===== config.mk =====
export PLATFORM = ihp-sg13g2
export DESIGN_NAME = lcd_4bits_responder
export DESIGN_NICKNAME = d
export VERILOG_FILES = /design/src/rtl/lcd_4bits_responder.sv
export SDC_FILE = /design/constraint.sdc
export NUM_CORES = 1
export LEC_CHECK = 0
export BUFFER_PORTS_ARGS = -buffer_cell sg13g2_buf_2
export CAP_MARGIN = 10
export CORE_ASPECT_RATIO = 0.9
export CORE_MARGIN = 25
export CORE_UTILIZATION = 63
export CTS_CLUSTER_DIAMETER = 80
export DETAILED_ROUTE_END_ITERATION = 8
export PLACE_DENSITY = 0.9
export SYNTH_ARGS = -nofsm -noshare
export SYNTH_HDL_FRONTEND = slang
export SYNTH_SLANG_ARGS = --single-unit

===== constraint.sdc =====
create_clock -name i_clock -period 4.3 [get_ports i_clock]
set_clock_uncertainty 0.1 [all_clocks]
set_input_delay 0 -clock i_clock [delete_from_list [all_inputs] [get_ports i_clock]]
set_output_delay 0 -clock i_clock [all_outputs]
set_load 0.1 [all_outputs]

===== src/rtl/lcd_4bits_responder.sv =====
// -----------------------------------------------------------------------------
// lcd_4bits_responder
//
// Device-side model of a 4-bit HD44780-style LCD bus. The bus pins are sampled
// on the system clock. Nibble pairs (high nibble first) are reassembled into
// bytes. The instruction subset used by the LCD write path is executed, DDRAM
// writes are reported as single-cycle strobes, and busy-flag/address reads
// are answered.
//
// Ports
//   i_clock           system clock
//   i_reset_n         asynchronous reset, active low
//   i_lcd_e           bus enable (a byte nibble is taken on its falling edge)
//   i_lcd_rs          register select (0 = instruction, 1 = data)
//   i_lcd_rw          1 = read
//   i_sf_d            bus nibble (SF_D[11:8])
//   o_sf_d_out        read-back nibble
//   o_sf_d_oe         drive enable for o_sf_d_out
//   o_wr_en           one-cycle DDRAM write strobe
//   o_wr_addr         DDRAM address of the write
//   o_wr_data         DDRAM character of the write
//   o_clear_pulse     one-cycle pulse on clear display
//   o_display_on, o_cursor_on, o_blink_on, o_two_line   latched control bits
//   o_ac              address counter
//   o_busy            busy flag
//   o_protocol_err    one-cycle pulse: RS/RW differed between the two nibbles
//   o_nibble_timeout  one-cycle pulse: low nibble never arrived
// -----------------------------------------------------------------------------
module lcd_4bits_responder #(
   parameter int BUSY_CYCLES      = 2000,
   parameter int BUSY_LONG_CYCLES = 82000,
   parameter int NIBBLE_TIMEOUT   = 50000
) (
   input  logic       i_clock,
   input  logic       i_reset_n,
   input  logic       i_lcd_e,
   input  logic       i_lcd_rs,
   input  logic       i_lcd_rw,
   input  logic [3:0] i_sf_d,
   output logic [3:0] o_sf_d_out,
   output logic       o_sf_d_oe,
   output logic       o_wr_en,
   output logic [6:0] o_wr_addr,
   output logic [7:0] o_wr_data,
   output logic       o_clear_pulse,
   output logic       o_display_on,
   output logic       o_cursor_on,
   output logic       o_blink_on,
   output logic       o_two_line,
   output logic [6:0] o_ac,
   output logic       o_busy,
   output logic       o_protocol_err,
   output logic       o_nibble_timeout
);

   localparam int BUSY_MAX = (BUSY_LONG_CYCLES > BUSY_CYCLES) ? BUSY_LONG_CYCLES : BUSY_CYCLES;
   localparam int BW       = $clog2(BUSY_MAX + 1);
   localparam int TW       = $clog2(NIBBLE_TIMEOUT + 1);

   typedef struct packed {
      logic       e;
      logic       rs;
      logic       rw;
      logic [3:0] d;
   } bus_t;

   typedef enum logic {ST_HI, ST_LO} nib_state_t;

   // Input capture chain (s1 -> s2 -> s3)
   bus_t r_s1, r_s2, r_s3;

   nib_state_t      r_state;
   logic [3:0]      r_hi;
   logic            r_hi_rs;
   logic            r_hi_rw;
   logic [TW-1:0]   r_to_cnt;
   logic [BW-1:0]   r_busy_cnt;
   logic [6:0]      r_ac;
   logic            r_id;
   logic            r_display_on;
   logic            r_cursor_on;
   logic            r_blink_on;
   logic            r_two_line;
   logic            r_wr_en;
   logic [6:0]      r_wr_addr;
   logic [7:0]      r_wr_data;
   logic            r_clear_pulse;
   logic            r_protocol_err;
   logic            r_nibble_timeout;
   logic [3:0]      r_sf_d_out;

   logic            w_fall;
   logic [7:0]      w_byte;
   logic            w_pair_ok;
   logic [6:0]      w_ac_step;
   logic            w_busy;
   logic            w_oe;
   logic [3:0]      w_rd_nibble;

   // s3 holds the last sample taken with E high, so RS/RW/D come from it.
   assign w_fall    = !r_s2.e && r_s3.e;
   assign w_byte    = {r_hi, r_s3.d};
   assign w_pair_ok = (r_hi_rs == r_s3.rs) && (r_hi_rw == r_s3.rw);
   assign w_ac_step = r_id ? (r_ac + 7'd1) : (r_ac - 7'd1);
   assign w_busy    = (r_busy_cnt != '0);
   assign w_oe      = r_s1.e && r_s1.rw;

   // Read-back value: the nibble position follows the reassembly state, so a
   // HI-position read reports busy plus the upper address bits.
   always_comb begin
      w_rd_nibble = 4'h0;
      if (!r_s1.rs) begin
         w_rd_nibble = (r_state == ST_HI) ? {w_busy, r_ac[6:4]} : r_ac[3:0];
      end
   end

   always_ff @(posedge i_clock or negedge i_reset_n) begin
      if (!i_reset_n) begin
         r_s1       <= '0;
         r_s2       <= '0;
         r_s3       <= '0;
         r_sf_d_out <= 4'h0;
      end else begin
         r_s1 <= '{e: i_lcd_e, rs: i_lcd_rs, rw: i_lcd_rw, d: i_sf_d};
         r_s2 <= r_s1;
         r_s3 <= r_s2;
         if (w_oe) begin
            r_sf_d_out <= w_rd_nibble;
         end
      end
   end

   // Nibble reassembly and byte execution.
   always_ff @(posedge i_clock or negedge i_reset_n) begin
      if (!i_reset_n) begin
         r_state          <= ST_HI;
         r_hi             <= 4'h0;
         r_hi_rs          <= 1'b0;
         r_hi_rw          <= 1'b0;
         r_to_cnt         <= '0;
         r_busy_cnt       <= '0;
         r_ac             <= 7'h00;
         r_id             <= 1'b1;
         r_display_on     <= 1'b0;
         r_cursor_on      <= 1'b0;
         r_blink_on       <= 1'b0;
         r_two_line       <= 1'b0;
         r_wr_en          <= 1'b0;
         r_wr_addr        <= 7'h00;
         r_wr_data        <= 8'h00;
         r_clear_pulse    <= 1'b0;
         r_protocol_err   <= 1'b0;
         r_nibble_timeout <= 1'b0;
      end else begin
         r_wr_en          <= 1'b0;
         r_clear_pulse    <= 1'b0;
         r_protocol_err   <= 1'b0;
         r_nibble_timeout <= 1'b0;

         // Later assignments below override this decrement, so a reload in
         // the same cycle as expiry keeps busy asserted.
         if (w_busy) begin
            r_busy_cnt <= r_busy_cnt - 1'b1;
         end

         case (r_state)
            ST_HI: begin
               if (w_fall) begin
                  r_hi     <= r_s3.d;
                  r_hi_rs  <= r_s3.rs;
                  r_hi_rw  <= r_s3.rw;
                  r_to_cnt <= '0;
                  r_state  <= ST_LO;
               end
            end

            ST_LO: begin
               if (w_fall) begin
                  r_state <= ST_HI;
                  if (!w_pair_ok) begin
                     r_protocol_err <= 1'b1;
                  end else if (r_hi_rw) begin
                     // Data reads advance the address counter; status reads
                     // have no side effects.
                     if (r_hi_rs) begin
                        r_ac <= w_ac_step;
                     end
                  end else if (r_hi_rs) begin
                     r_wr_en    <= 1'b1;
                     r_wr_addr  <= r_ac;
                     r_wr_data  <= w_byte;
                     r_ac       <= w_ac_step;
                     r_busy_cnt <= BW'(BUSY_CYCLES);
                  end else begin
                     // Instruction: the highest set bit selects the command.
                     casez (w_byte)
                        8'b1???????: begin
                           r_ac       <= w_byte[6:0];
                           r_busy_cnt <= BW'(BUSY_CYCLES);
                        end
                        8'b01??????: begin
                           r_busy_cnt <= BW'(BUSY_CYCLES);
                        end
                        8'b001?????: begin
                           r_two_line <= w_byte[3];
                           r_busy_cnt <= BW'(BUSY_CYCLES);
                        end
                        8'b0001????: begin
                           if (!w_byte[3]) begin
                              r_ac <= w_byte[2] ? (r_ac + 7'd1) : (r_ac - 7'd1);
                           end
                           r_busy_cnt <= BW'(BUSY_CYCLES);
                        end
                        8'b00001???: begin
                           r_display_on <= w_byte[2];
                           r_cursor_on  <= w_byte[1];
                           r_blink_on   <= w_byte[0];
                           r_busy_cnt   <= BW'(BUSY_CYCLES);
                        end
                        8'b000001??: begin
                           r_id       <= w_byte[1];
                           r_busy_cnt <= BW'(BUSY_CYCLES);
                        end
                        8'b0000001?: begin
                           r_ac       <= 7'h00;
                           r_busy_cnt <= BW'(BUSY_LONG_CYCLES);
                        end
                        8'b00000001: begin
                           r_ac          <= 7'h00;
                           r_id          <= 1'b1;
                           r_clear_pulse <= 1'b1;
                           r_busy_cnt    <= BW'(BUSY_LONG_CYCLES);
                        end
                        default: begin
                           // 0x00 is a no-operation and leaves busy alone.
                        end
                     endcase
                  end
               end else if (r_to_cnt == TW'(NIBBLE_TIMEOUT - 1)) begin
                  // Lost low nibble: resynchronise on the next nibble.
                  r_state          <= ST_HI;
                  r_nibble_timeout <= 1'b1;
               end else begin
                  r_to_cnt <= r_to_cnt + 1'b1;
               end
            end

            default: r_state <= ST_HI;
         endcase
      end
   end

   assign o_sf_d_out       = r_sf_d_out;
   assign o_sf_d_oe        = w_oe;
   assign o_wr_en          = r_wr_en;
   assign o_wr_addr        = r_wr_addr;
   assign o_wr_data        = r_wr_data;
   assign o_clear_pulse    = r_clear_pulse;
   assign o_display_on     = r_display_on;
   assign o_cursor_on      = r_cursor_on;
   assign o_blink_on       = r_blink_on;
   assign o_two_line       = r_two_line;
   assign o_ac             = r_ac;
   assign o_busy           = w_busy;
   assign o_protocol_err   = r_protocol_err;
   assign o_nibble_timeout = r_nibble_timeout;

endmodule


==> results.md, run 1 <==
- CTS tree: done
- Leak: 276 nW
- CP required: 4200 ps
- Reg2reg setup slack: 2690 ps
- CP arrival: 1550 ps
- Power Density: 300 nW/um^2
- RSZ-0062 raised after global routing: no
- Fillcell total: 510
- WL Metal3: 5840 um
- Total negative slack: 0 ps
- Outcome: finished, violations left
- HP Class: in -> reg
- Die H: 157 um
- Pre-antenna DRT Iters: 5
- GRT Total Usage: 7.23%
- Max FO, Critical Path: 7
- MaxCap Viol Count: 0
- Final Worst Setup Slack: 2650 ps
- Largest net degree at the start of global routing: 17
- Post-synth top cells: dfrbpq_1, o21ai_1, nor2_1
- 1st-iter DRT viols: 310
- Vias/cell: 6.68
- Seq/Total Area, Yosys: 58.3%
- Final Core Density: 72.9%
- Post-CTS Setup Inserts: 0
- CP Class: reg -> out
- Max-slew headroom: 87.0%
- Vias: 3453
- Area leader, netlist: dfrbpq_1
- Max Fclk: 608 MHz
- Final hold slack: 25.8 ps
- Tap Cells: 0
- Least-Margin Pin Slew: 327 ps
- Gr ovfl total: 0
- Antenna Cells: 0
- Routability Congestion: 0.511
- Die ar.: 26600 um^2
- Pins over their slew limit: 0
- Num rows: 28
- Clock Latency Late Sink: 340 ps
- DRC Markers: 0
- Reg clk slew, reported paths: 40 ps
- Mapped Area: 8060 um^2
- Multi-input logic area: 3100 um^2
- Number of global-route vias before repair: 3428
- Failing checks: fanout limit
- DP HPWL: 10200 um
- CP peak stage delay: 310 ps
- Clk root buf: buf_4
- CTS buffer count: 17
- Total power: 2.74 mW
- Most common flop cell mapped by yosys: dfrbpq_1
- Worst VDD drop: 3090 uV
- First-pass GRT wire length: 22200 um
- Dpl ws: 2740 ps
- Dominant cell by count in the synthesized netlist: dfrbpq_1
- Number of max-fanout violations in the final report: 1
- FF-to-FF path depth: 6
- DRT antenna net count: 0
- Seq cells post-synth: 96
- Crit. End Element: primary output
- Die Width: 169 um
- Core Area: 12500 um^2
- Hold Fails Final Rpt: 0
- Area Growth Syn to Fin: 13.5%
- Maximum clock insertion buffer count: 2
- Antenna violations before repair: 0
- Nets: 528
- Top cell type's share of synthesized area: 58.3%
- Cell mode on critical path: or4_1
- FF+latch area: 4700 um^2
- Syn Area/Cell: 18.9 um^2
- Top post-synthesis cells by area: dfrbpq_1, mux2_1, o21ai_1
- Metal4 wire len: 770 um
- I/O pins: 45
- Crit share post-route: 38.3%
- Synth Instances: 426
- Critical path cell sequence: or4_1 > or4_1 > nor2b_2 > inv_2 > buf_2
- Syn. warnings: 1
- Buffers on Ports: 44
- Metal2 WL: 7120 um
- Hold path cells: 2
- Final wirelength: 13700 um
- Synth cell types: 34
- Tmin final: 1650 ps
- Setup violations, final: 0
- Share of cells above drive strength 1: 13.9%
- Synthesized net count: 435
- Initial Util: 64.3%
- H-tree depth: 4
- Clk sinks: 96
- CP startpoint kind: register
- Critical path's slowest cell: or4_1
- WL/cell: 26.6 um
[metal layers]
metal,share of wire (%),GRT usage [%],vias to the layer above
Metal1,-,-,1748
Metal5,0.18,0,-
Metal4,5.6,0.329,3
Metal2,52,19.2,1569
Metal3,42,10.5,133
[path summary, 6_finish.rpt]
check / start / to
hold / removal: i_lcd_rw / r_s1[4]
max in group asynchronous: i_reset_n / o_nibble_timeout
setup / recovery: r_busy_cnt[0] / o_busy
min in group asynchronous: i_reset_n / r_busy_cnt[0]
hold reg to reg: r_s2[2] / r_s3[2]
setup reg to reg: r_to_cnt[0] / r_to_cnt[9]
[power breakdown]
| group | total (mW) | switching (mW) | internal (mW) |
|---|---|---|---|
| Clock | 0.484 | 0.203 | 0.280 |
| Sequential | 1.55 | 0.103 | 1.45 |
| Combinational | 0.708 | 0.493 | 0.215 |
| Total | 2.74 | 0.799 | 1.94 |
[layout make-up]
cell class | instances | share of cell area [%]
Sequential cell | 96 | 51.4
Clock buffer | 17 | 4.28
Multi-Input combinational cell | 292 | 33.8
Timing Repair Buffer | 93 | 9.34
Inverter | 19 | 1.15
[sequential cells by signal, indices dropped and copies added (netlist names), 4 cells and up]
register	count
o_wr_data	8
r_busy_cnt	17
r_s3	7
o_wr_addr	7
r_s2	7
o_ac	7
r_to_cnt	16
r_s1	7
o_sf_d_out	4
r_hi	4
[through the flow]
| stage | instances | area, um^2 |
|---|---|---|
| global route | 517 | 9150 |
| detailed placement | 489 | 8580 |
| CTS | 514 | 9100 |
| global placement | 489 | 8580 |
| floorplan | 426 | 8060 |
| finish | 517 | 9150 |
[cell families after synthesis]
family | synth area share, %
flip-flops | 58.3
buffers and inverters | 3.26
AO/OA/AOI/OAI | 9.56
XOR/XNOR | 3.96
AND/OR/NAND/NOR | 19.7
multiplexers | 5.18
[worst max-delay path, delay by kind of cell (launching register included)]
family,cells,cell delay [ps]
and+or+nand+nor,3,710
buffers and inverters,2,290
DFF,1,210
[timing repair]
action | CTS | global route
hold buffers | 8 | 3
gates resized for setup | 0 | 0
endpoints found under the hold margin | 13 | 3
[cells in the final DEF (no fill, tap or decap), drive strengths merged, types with 4 or more instances in the layout]
cell / instances
buf: 99
dfrbpq: 96
o21ai: 44
nor2: 33
nand2: 29
mux2: 23
inv: 19
nor3: 19
a21oi: 18
nand3: 16
xor2: 12
a22oi: 11
dlygate4sd3: 11
and2: 10
xnor2: 10
nor4: 10
nand3b: 9
nand2b: 9
a21o: 7
or4: 6
nor2b: 6
or2: 6
and4: 4
nand4: 4
No activity file was read; power rests on OpenSTA's default activity.
==> run 2, diff against run 1 <==
--- a/config.mk
+++ b/config.mk
@@ -5,14 +5,15 @@
 export SDC_FILE = /design/constraint.sdc
 export NUM_CORES = 1
 export LEC_CHECK = 0
+export ABC_AREA = 1
 export BUFFER_PORTS_ARGS = -buffer_cell sg13g2_buf_2
 export CAP_MARGIN = 10
 export CORE_ASPECT_RATIO = 0.9
 export CORE_MARGIN = 25
-export CORE_UTILIZATION = 63
+export CORE_UTILIZATION = 52
 export CTS_CLUSTER_DIAMETER = 80
 export DETAILED_ROUTE_END_ITERATION = 8
-export PLACE_DENSITY = 0.9
+export PLACE_DENSITY = 0.8
 export SYNTH_ARGS = -nofsm -noshare
 export SYNTH_HDL_FRONTEND = slang
 export SYNTH_SLANG_ARGS = --single-unit
==> constraint.sdc (replaced) <==
create_clock -name i_clock -period 1.38 [get_ports i_clock]
set_clock_uncertainty 0.1 [all_clocks]
set_input_delay 0 -clock i_clock [delete_from_list [all_inputs] [get_ports i_clock]]
set_output_delay 0 -clock i_clock [all_outputs]
set_load 0.1 [all_outputs]
==> run 2 against run 1 <==
Net effect:
- the run ends with fanout limit, setup timing unresolved
- total power grew to 3.5 times the previous value
- register-to-register slack lost 3200 ps
- sequential power grew to 3.2 times the previous value
- utilization decreased by 2.9 points
- sequential cell count unchanged
- non-clock buffer count rose by 78
- global-route usage fell by 0.41 points
- critical path depth grew 5
- sequential share of layout area fell by 5.2 points
- critical path type unchanged
- highest routed layer unchanged
==> results.md, run 2 <==
- Syn Area/Cell: 16.6 um^2 (was 18.9 um^2)
- Share of cells above drive strength 1: 25.5% (was 13.9%)
- Seq cells post-synth: 96 (unchanged)
- XOR/XNOR Fraction of Synth Area: 3.15% (was 3.96%)
- Tmin final: 1890 ps
- Critical path cell sequence: nor2_2 > nand4_1 > nor3_2 > nand4_1 > buf_2 > nor3_2 > nand4_1 > buf_2 > buf_8 > buf_16 (was or4_1 > or4_1 > nor2b_2 > inv_2 > buf_2)
- Core Area: 14600 um^2 (was 12500 um^2)
- Post-synth top cells: dfrbpq_1, nand2_1, inv_1 (was dfrbpq_1, o21ai_1, nor2_1)
- Vias: 3795 (was 3453)
- Routability Congestion: 0.475 (was 0.511)
- Clk root buf: buf_4 (unchanged)
- Final wirelength: 15400 um (was 13700 um)
- Reg clk slew, reported paths: 40 ps (about the same)
- Critical path's slowest cell: dfrbpq_2 (was or4_1)
- DP Cell Count: 586 (was 489)
- Crit share post-route: 137%
- CTS buffer count: 17 (unchanged)
- Synth cell types: 27 (was 34)
- Dpl ws: -95.6 ps (was 2740 ps)
- GRT Total Usage: 6.82% (was 7.23%)
- CP Class: reg -> out (unchanged)
- Dominant cell by count in the synthesized netlist: dfrbpq_1 (unchanged)
- Most frequent cells in the layout: buf_1, dfrbpq_1, nand2_1 (was dfrbpq_1, o21ai_1, buf_2)
- Dpl cell area: 8880 um^2 (was 8580 um^2)
- Gr ovfl total: 0 (unchanged)
- Cell mode on critical path: nand4_1 (was or4_1)
- Least-Margin Pin Slew: 253 ps (was 327 ps)
- Largest family of logic cells by synthesized area: simple AND/OR/NAND/NOR gates (unchanged)
- Area Growth Syn to Fin: 30.5% (was 13.5%)
- Syn. warnings: 1 (unchanged)
- Vias/cell: 5.72 (was 6.68)
- Post-Layout Cell Count: 663 (was 517)
- DRT antenna net count: 0 (unchanged)
- Fillcell total: 654 (was 510)
- Max FO, Critical Path: 2 (was 7)
- Largest reg by FF count: r_busy_cnt (unchanged)
- Outcome: finished, violations left (unchanged)
- Maximum clock insertion buffer count: 2 (unchanged)
- Mapped Area: 7830 um^2 (was 8060 um^2)
- Nets: 659 (was 528)
- First-pass GRT wire length: 23700 um (was 22200 um)
- Setup violations, final: 33 (was 0)
- Die Width: 179 um (was 169 um)
- Clk sinks: 96 (unchanged)
- Compound-Gate Fraction of Synth Area: 11.5% (was 9.56%)
- Clock Latency Late Sink: 330 ps (was 340 ps)
- Number of global-route vias before repair: 3795 (was 3428)
- CP peak stage delay: 190 ps (was 310 ps)
- Initial Util: 53.7% (was 64.3%)
- HP Class: in -> reg (unchanged)
- DRC Markers: 0 (unchanged)
- Commonest non-fill, non-tap cell in the layout: buf_1 (was dfrbpq_1)
- CTS tree: done (unchanged)
- Antenna Cells: 0 (unchanged)
- DP HPWL: 10400 um (was 10200 um)
- Synthesized net count: 480 (was 435)
- Hold Fails Final Rpt: 0 (unchanged)
- Mux cell area share after synthesis: 0.232% (was 5.18%)
- Total power: 9.60 mW (was 2.74 mW)
- Top cell type's share of synthesized area: 60.1% (was 58.3%)
- Seq/Total Area, Yosys: 60.1% (was 58.3%)
- RSZ-0062 raised after global routing: yes (was no)
- Die H: 166 um (was 157 um)
- Max FFs per register: 17 (unchanged)
- Num rows: 30 (was 28)
- Post-synthesis simple-gate area fraction: 19.2% (was 19.7%)
- H-tree depth: 4 (unchanged)
- Worst VDD drop: 18500 uV (was 3090 uV)
- CP required: 1280 ps (was 4200 ps)
- Die ar.: 29800 um^2 (was 26600 um^2)
- 1st-iter DRT viols: 212 (was 310)
- Largest net degree at the start of global routing: 17 (unchanged)
- Final Worst Setup Slack: -506 ps (was 2650 ps)
- Top post-synthesis cells by area: dfrbpq_1, nand2_1, a21oi_1 (was dfrbpq_1, mux2_1, o21ai_1)
- Most common flop cell mapped by yosys: dfrbpq_1 (unchanged)
- Crit. End Element: primary output (unchanged)
- Failing checks: fanout limit, setup timing (was fanout limit)
- Antenna violations before repair: 0 (unchanged)
- Final Cell Area: 10200 um^2 (was 9150 um^2)
- Leak: 349 nW (was 276 nW)
- Pins over their slew limit: 0 (unchanged)
- CP startpoint kind: register (unchanged)
- Max Fclk: 530 MHz
- Pre-antenna DRT Iters: 4 (was 5)
- CP arrival: 1790 ps (was 1550 ps)
- Buffers on Ports: 44 (unchanged)
- MaxCap Viol Count: 0 (unchanged)
- Number of max-fanout violations in the final report: 1 (unchanged)
- Synth Instances: 471 (was 426)
- WL/cell: 23.2 um (was 26.6 um)
- Tap Cells: 0 (unchanged)
- Max-slew headroom: 89.9% (was 87.0%)
- I/O pins: 45 (unchanged)
- Area leader, netlist: dfrbpq_1 (unchanged)
- Power Density: 940 nW/um^2 (was 300 nW/um^2)
-- run 2: changes by cell type in the layout (fill, tap and decap cells not counted), moves of 12 or more --
cell,delta
buf_2,+12
inv_1,+41
a21oi_2,+12
nor3_1,-12
nor3_2,+15
nor2_2,+21
nand2_1,+33
mux2_1,-22
a21oi_1,+18
buf_1,+73
-- run 2: logic make-up after synthesis --
kind of cell    Yosys count
compound gates           97
xor+xnor                 17
buf+inv                  77
flops                    96
mux                       1
simple gates            183
-- run 2: critical path: cells and delay by family, from the launching register on --
| family | cells | cell delay (ps) |
|---|---|---|
| AND/OR/NAND/NOR | 6 | 820 |
| buffers and inverters | 4 | 430 |
| flip-flops | 1 | 190 |
-- run 2: final timing paths --
| path | from | to | slack, ps | cells after the start |
|---|---|---|---|---|
| min in group asynchronous | i_reset_n | o_wr_addr[0] | 180 | 2 |
| setup / recovery | r_busy_cnt[1] | o_busy | -510 | 10 |
| max in group asynchronous | i_reset_n | o_wr_data[0] | 530 | 4 |
| hold reg to reg | r_s2[4] | r_s3[4] | 90 | 0 |
| hold / removal | i_lcd_e | r_s1[6] | 30 | 2 |
| setup reg to reg | r_busy_cnt[1] | r_busy_cnt[14] | -470 | 15 |
-- run 2: per-layer routing --
| layer | GRT usage, % | vias to the layer above | routed length, um |
|---|---|---|---|
| Metal5 | 0 | - | 11 |
| Metal4 | 0 | 2 | 514 |
| Metal3 | 10.3 | 79 | 6100 |
| Metal2 | 17.7 | 1725 | 8750 |
| Metal1 | - | 1989 | - |
-- run 2: power by group --
part	switching (mW)	internal, mW
clock network	0.699	0.996
registers	0.282	4.65
logic	2.08	0.894
total	3.06	6.54
-- run 2: timing repair --
item / in CTS / in global routing
hold endpoints to repair: 28 / 0
resized for setup: 16 / 66
gates cloned: 0 / 0
setup endpoints to repair: 31 / 63
pin swaps: 10 / 27
hold buffers: 8 / 0
setup buffers: 20 / 21
-- run 2: metrics by stage --
| stage | TNS (ps) | hold WS [ps] | util (%) |
|---|---|---|---|
| finish | -7990 | 30.4 | 70.0 |
| global route | -12200 | 1.40 | 70.0 |
| CTS | -2780 | 11.3 | 66.7 |
| detailed placement | -877 | -8.59 | 60.9 |
| global placement | -30.4 | -8.28 | 60.9 |
| floorplan | -3300 | -67.8 | - |
-- run 2: final cells by class --
class,count,area (um^2),area share (%)
inverter,66,383,3.75
timing repair buffer,171,1640,16.1
multi-input combinational,298,2970,29.0
sequential,96,4720,46.2
clock buffer,32,501,4.90
==> run 3, diff against run 2 <==
--- a/config.mk
+++ b/config.mk
@@ -7,13 +7,14 @@
 export LEC_CHECK = 0
 export ABC_AREA = 1
 export BUFFER_PORTS_ARGS = -buffer_cell sg13g2_buf_2
-export CAP_MARGIN = 10
 export CORE_ASPECT_RATIO = 0.9
 export CORE_MARGIN = 25
 export CORE_UTILIZATION = 52
 export CTS_CLUSTER_DIAMETER = 80
 export DETAILED_ROUTE_END_ITERATION = 8
 export PLACE_DENSITY = 0.8
+export RECOVER_POWER = 100
 export SYNTH_ARGS = -nofsm -noshare
 export SYNTH_HDL_FRONTEND = slang
 export SYNTH_SLANG_ARGS = --single-unit
+export TNS_END_PERCENT = 50
==> run 3 against run 2 <==
Net effect:
- the run still ends with fanout limit, setup timing unresolved
- sequential power about the same
- combinational power about the same
- final area down 0.44%
- sequential cell count unchanged
- wire length fell by 1.4%
==> results.md, run 3 (synthesis gave the netlist of run 2 again) <==
- Cell mode on critical path: nand4_1 (unchanged)
- Least-Margin Pin Slew: 431 ps (was 253 ps)
- DRT antenna net count: 0 (unchanged)
- Initial Util: 53.7% (unchanged)
- Internal power: 6.50 mW (was 6.54 mW)
- Die H: 166 um (unchanged)
- CP arrival: 1590 ps (was 1790 ps)
- Reg clk slew, reported paths: 40 ps (about the same)
- Area Growth Syn to Fin: 29.9% (was 30.5%)
- I/O pins: 45 (unchanged)
- Number of global-route vias before repair: 3870 (was 3795)
- Post-Layout Cell Count: 682 (was 663)
- Core Area: 14600 um^2 (unchanged)
- Routability Congestion: 0.477 (was 0.475)
- Logic gate share of total power: 31.2% (was 31.0%)
- Max Fclk: 590 MHz (was 530 MHz)
- Most frequent cells in the layout: buf_1, dfrbpq_1, inv_1 (was buf_1, dfrbpq_1, nand2_1)
- Max FFs per register: 17 (unchanged)
- Clk sinks: 96 (unchanged)
- Die ar.: 29800 um^2 (unchanged)
- Worst Path Buf+Inv: 3 (was 4)
- CP Class: reg -> out (unchanged)
- Tap Cells: 0 (unchanged)
- WL/cell: 22.2 um (was 23.2 um)
- Max-slew headroom: 82.8% (was 89.9%)
- Final Core Density: 69.7% (was 70.0%)
- First-pass GRT wire length: 24100 um (was 23700 um)
- Hold Startpoint: i_sf_d[1] (was i_lcd_e)
- Total power: 9.59 mW (was 9.60 mW)
- Power Density: 943 nW/um^2 (was 940 nW/um^2)
- Worst setup path start: r_busy_cnt[1] (unchanged)
- RR Startpoint: r_busy_cnt[1] (unchanged)
- Gr ovfl total: 0 (unchanged)
- Hold Fails Final Rpt: 0 (unchanged)
- GRT Total Usage: 6.96% (was 6.82%)
- Antenna violations before repair: 0 (unchanged)
- Critical path cell sequence: nor2_2 > nand4_1 > nor3_2 > nand4_1 > nor3_2 > nand4_1 > buf_2 > buf_8 > buf_16 (was nor2_2 > nand4_1 > nor3_2 > nand4_1 > buf_2 > nor3_2 > nand4_1 > buf_2 > buf_8 > buf_16)
- Pins over their slew limit: 0 (unchanged)
- Final hold slack: 26.5 ps (was 30.4 ps)
- RSZ-0062 raised after global routing: yes (unchanged)
- CTS tree: done (unchanged)
- Commonest non-fill, non-tap cell in the layout: buf_1 (unchanged)
- CP delay by family, top: simple AND/OR/NAND/NOR gates (unchanged)
- CP peak stage delay: 190 ps (about the same)
- DP Cell Count: 606 (was 586)
- Worst VDD drop: 9690 uV (was 18500 uV)
- H-tree depth: 4 (unchanged)
- Tmin final: 1690 ps (was 1890 ps)
- Nets: 679 (was 659)
- WL Metal3: 6150 um (was 6100 um)
- HP Class: in -> reg (unchanged)
- Antenna Cells: 0 (unchanged)
- Clock Latency Late Sink: 340 ps (was 330 ps)
- CP required: 1280 ps (about the same)
- Largest reg by FF count: r_busy_cnt (unchanged)
- Sw Share: 32.2% (was 31.9%)
- Total negative slack: -4360 ps (was -7990 ps)
- Num rows: 30 (unchanged)
- DRC Markers: 0 (unchanged)
- Maximum clock insertion buffer count: 2 (unchanged)
- Sequential power share: 51.2% (was 51.4%)
- Clk pwr share: 17.6% (about the same)
- Die Width: 179 um (unchanged)
- Final wirelength: 15200 um (was 15400 um)
- Max FO, Critical Path: 2 (unchanged)
- Share of cells above drive strength 1: 17.7% (was 25.5%)
- Pre-antenna DRT Iters: 4 (unchanged)
- Leak: 342 nW (was 349 nW)
- Vias/cell: 5.73 (was 5.72)
- Crit share post-route: 123% (was 137%)
- Buffers on Ports: 44 (unchanged)
- Metal2 WL: 8260 um (was 8750 um)
- Number of max-fanout violations in the final report: 1 (unchanged)
- Reg2reg setup slack: -260 ps (was -470 ps)
- Largest net degree at the start of global routing: 17 (unchanged)
- Critical path's slowest cell: dfrbpq_2 (unchanged)
- DP HPWL: 10800 um (was 10400 um)
- MaxCap Viol Count: 0 (unchanged)
- Metal4 wire len: 757 um (was 514 um)
- Switching power total: 3.09 mW (was 3.06 mW)
- Crit. End Element: primary output (unchanged)
- 1st-iter DRT viols: 259 (was 212)
- Clk root buf: buf_4 (unchanged)
- Failing checks: fanout limit, setup timing (unchanged)
- Outcome: finished, violations left (unchanged)
- CP startpoint kind: register (unchanged)
- Final Worst Setup Slack: -314 ps (was -506 ps)
- Vias: 3909 (was 3795)
- Setup violations, final: 36 (was 33)
- CTS buffer count: 17 (unchanged)
-- run 3: final cells by class --
type | count | area [um^2]
flip-flops and latches | 96 | 4720
fillers | 678 | 4420
multi-input cells | 298 | 2910
repair buffers | 191 | 1660
clock buffers | 31 | 494
inverters | 66 | 383
-- run 3: final timing paths --
kind	end	cells past startpoint
setup / recovery	o_busy	9
hold / removal	r_s1[1]	2
setup reg to reg	r_busy_cnt[11]	11
hold reg to reg	r_s2[3]	0
max in group asynchronous	o_protocol_err	4
min in group asynchronous	o_ac[1]	2
-- run 3: repair_timing --
| item | CTS | global route |
|---|---|---|
| pin swaps | 8 | 41 |
| hold buffers | 8 | 4 |
| setup buffers | 21 | 18 |
| setup endpoints to repair | 30 | 62 |
| endpoints found under the hold margin | 32 | 4 |
| gates resized for setup | 19 | 65 |
-- run 3: metrics by stage --
stage,worst slack (ps),cell area [um^2]
final,-314,10200
after global routing,-481,10200
after detailed placement,-87.9,8950
after global placement,-11.8,8950
after CTS,-325,9800
after floorplan,-219,7860
-- run 3: power by group through the flow --
stage | combinational, mW | sequential, mW | clock [mW]
after floorplan | 1.03 | 5.90 | 0
after global placement | 2.69 | 4.91 | 0
after detailed placement | 2.77 | 4.93 | 0
after CTS | 2.86 | 4.89 | 1.72
after global routing | 3.23 | 4.96 | 1.84
final | 2.99 | 4.91 | 1.69
-- run 3: metal layers --
layer,up-vias,part of all wire [%],GRT usage (%)
Metal1,2024,-,-
Metal5,-,0,0
Metal3,138,41,10.3
Metal4,0,5.0,0.0737
Metal2,1747,54,18.3
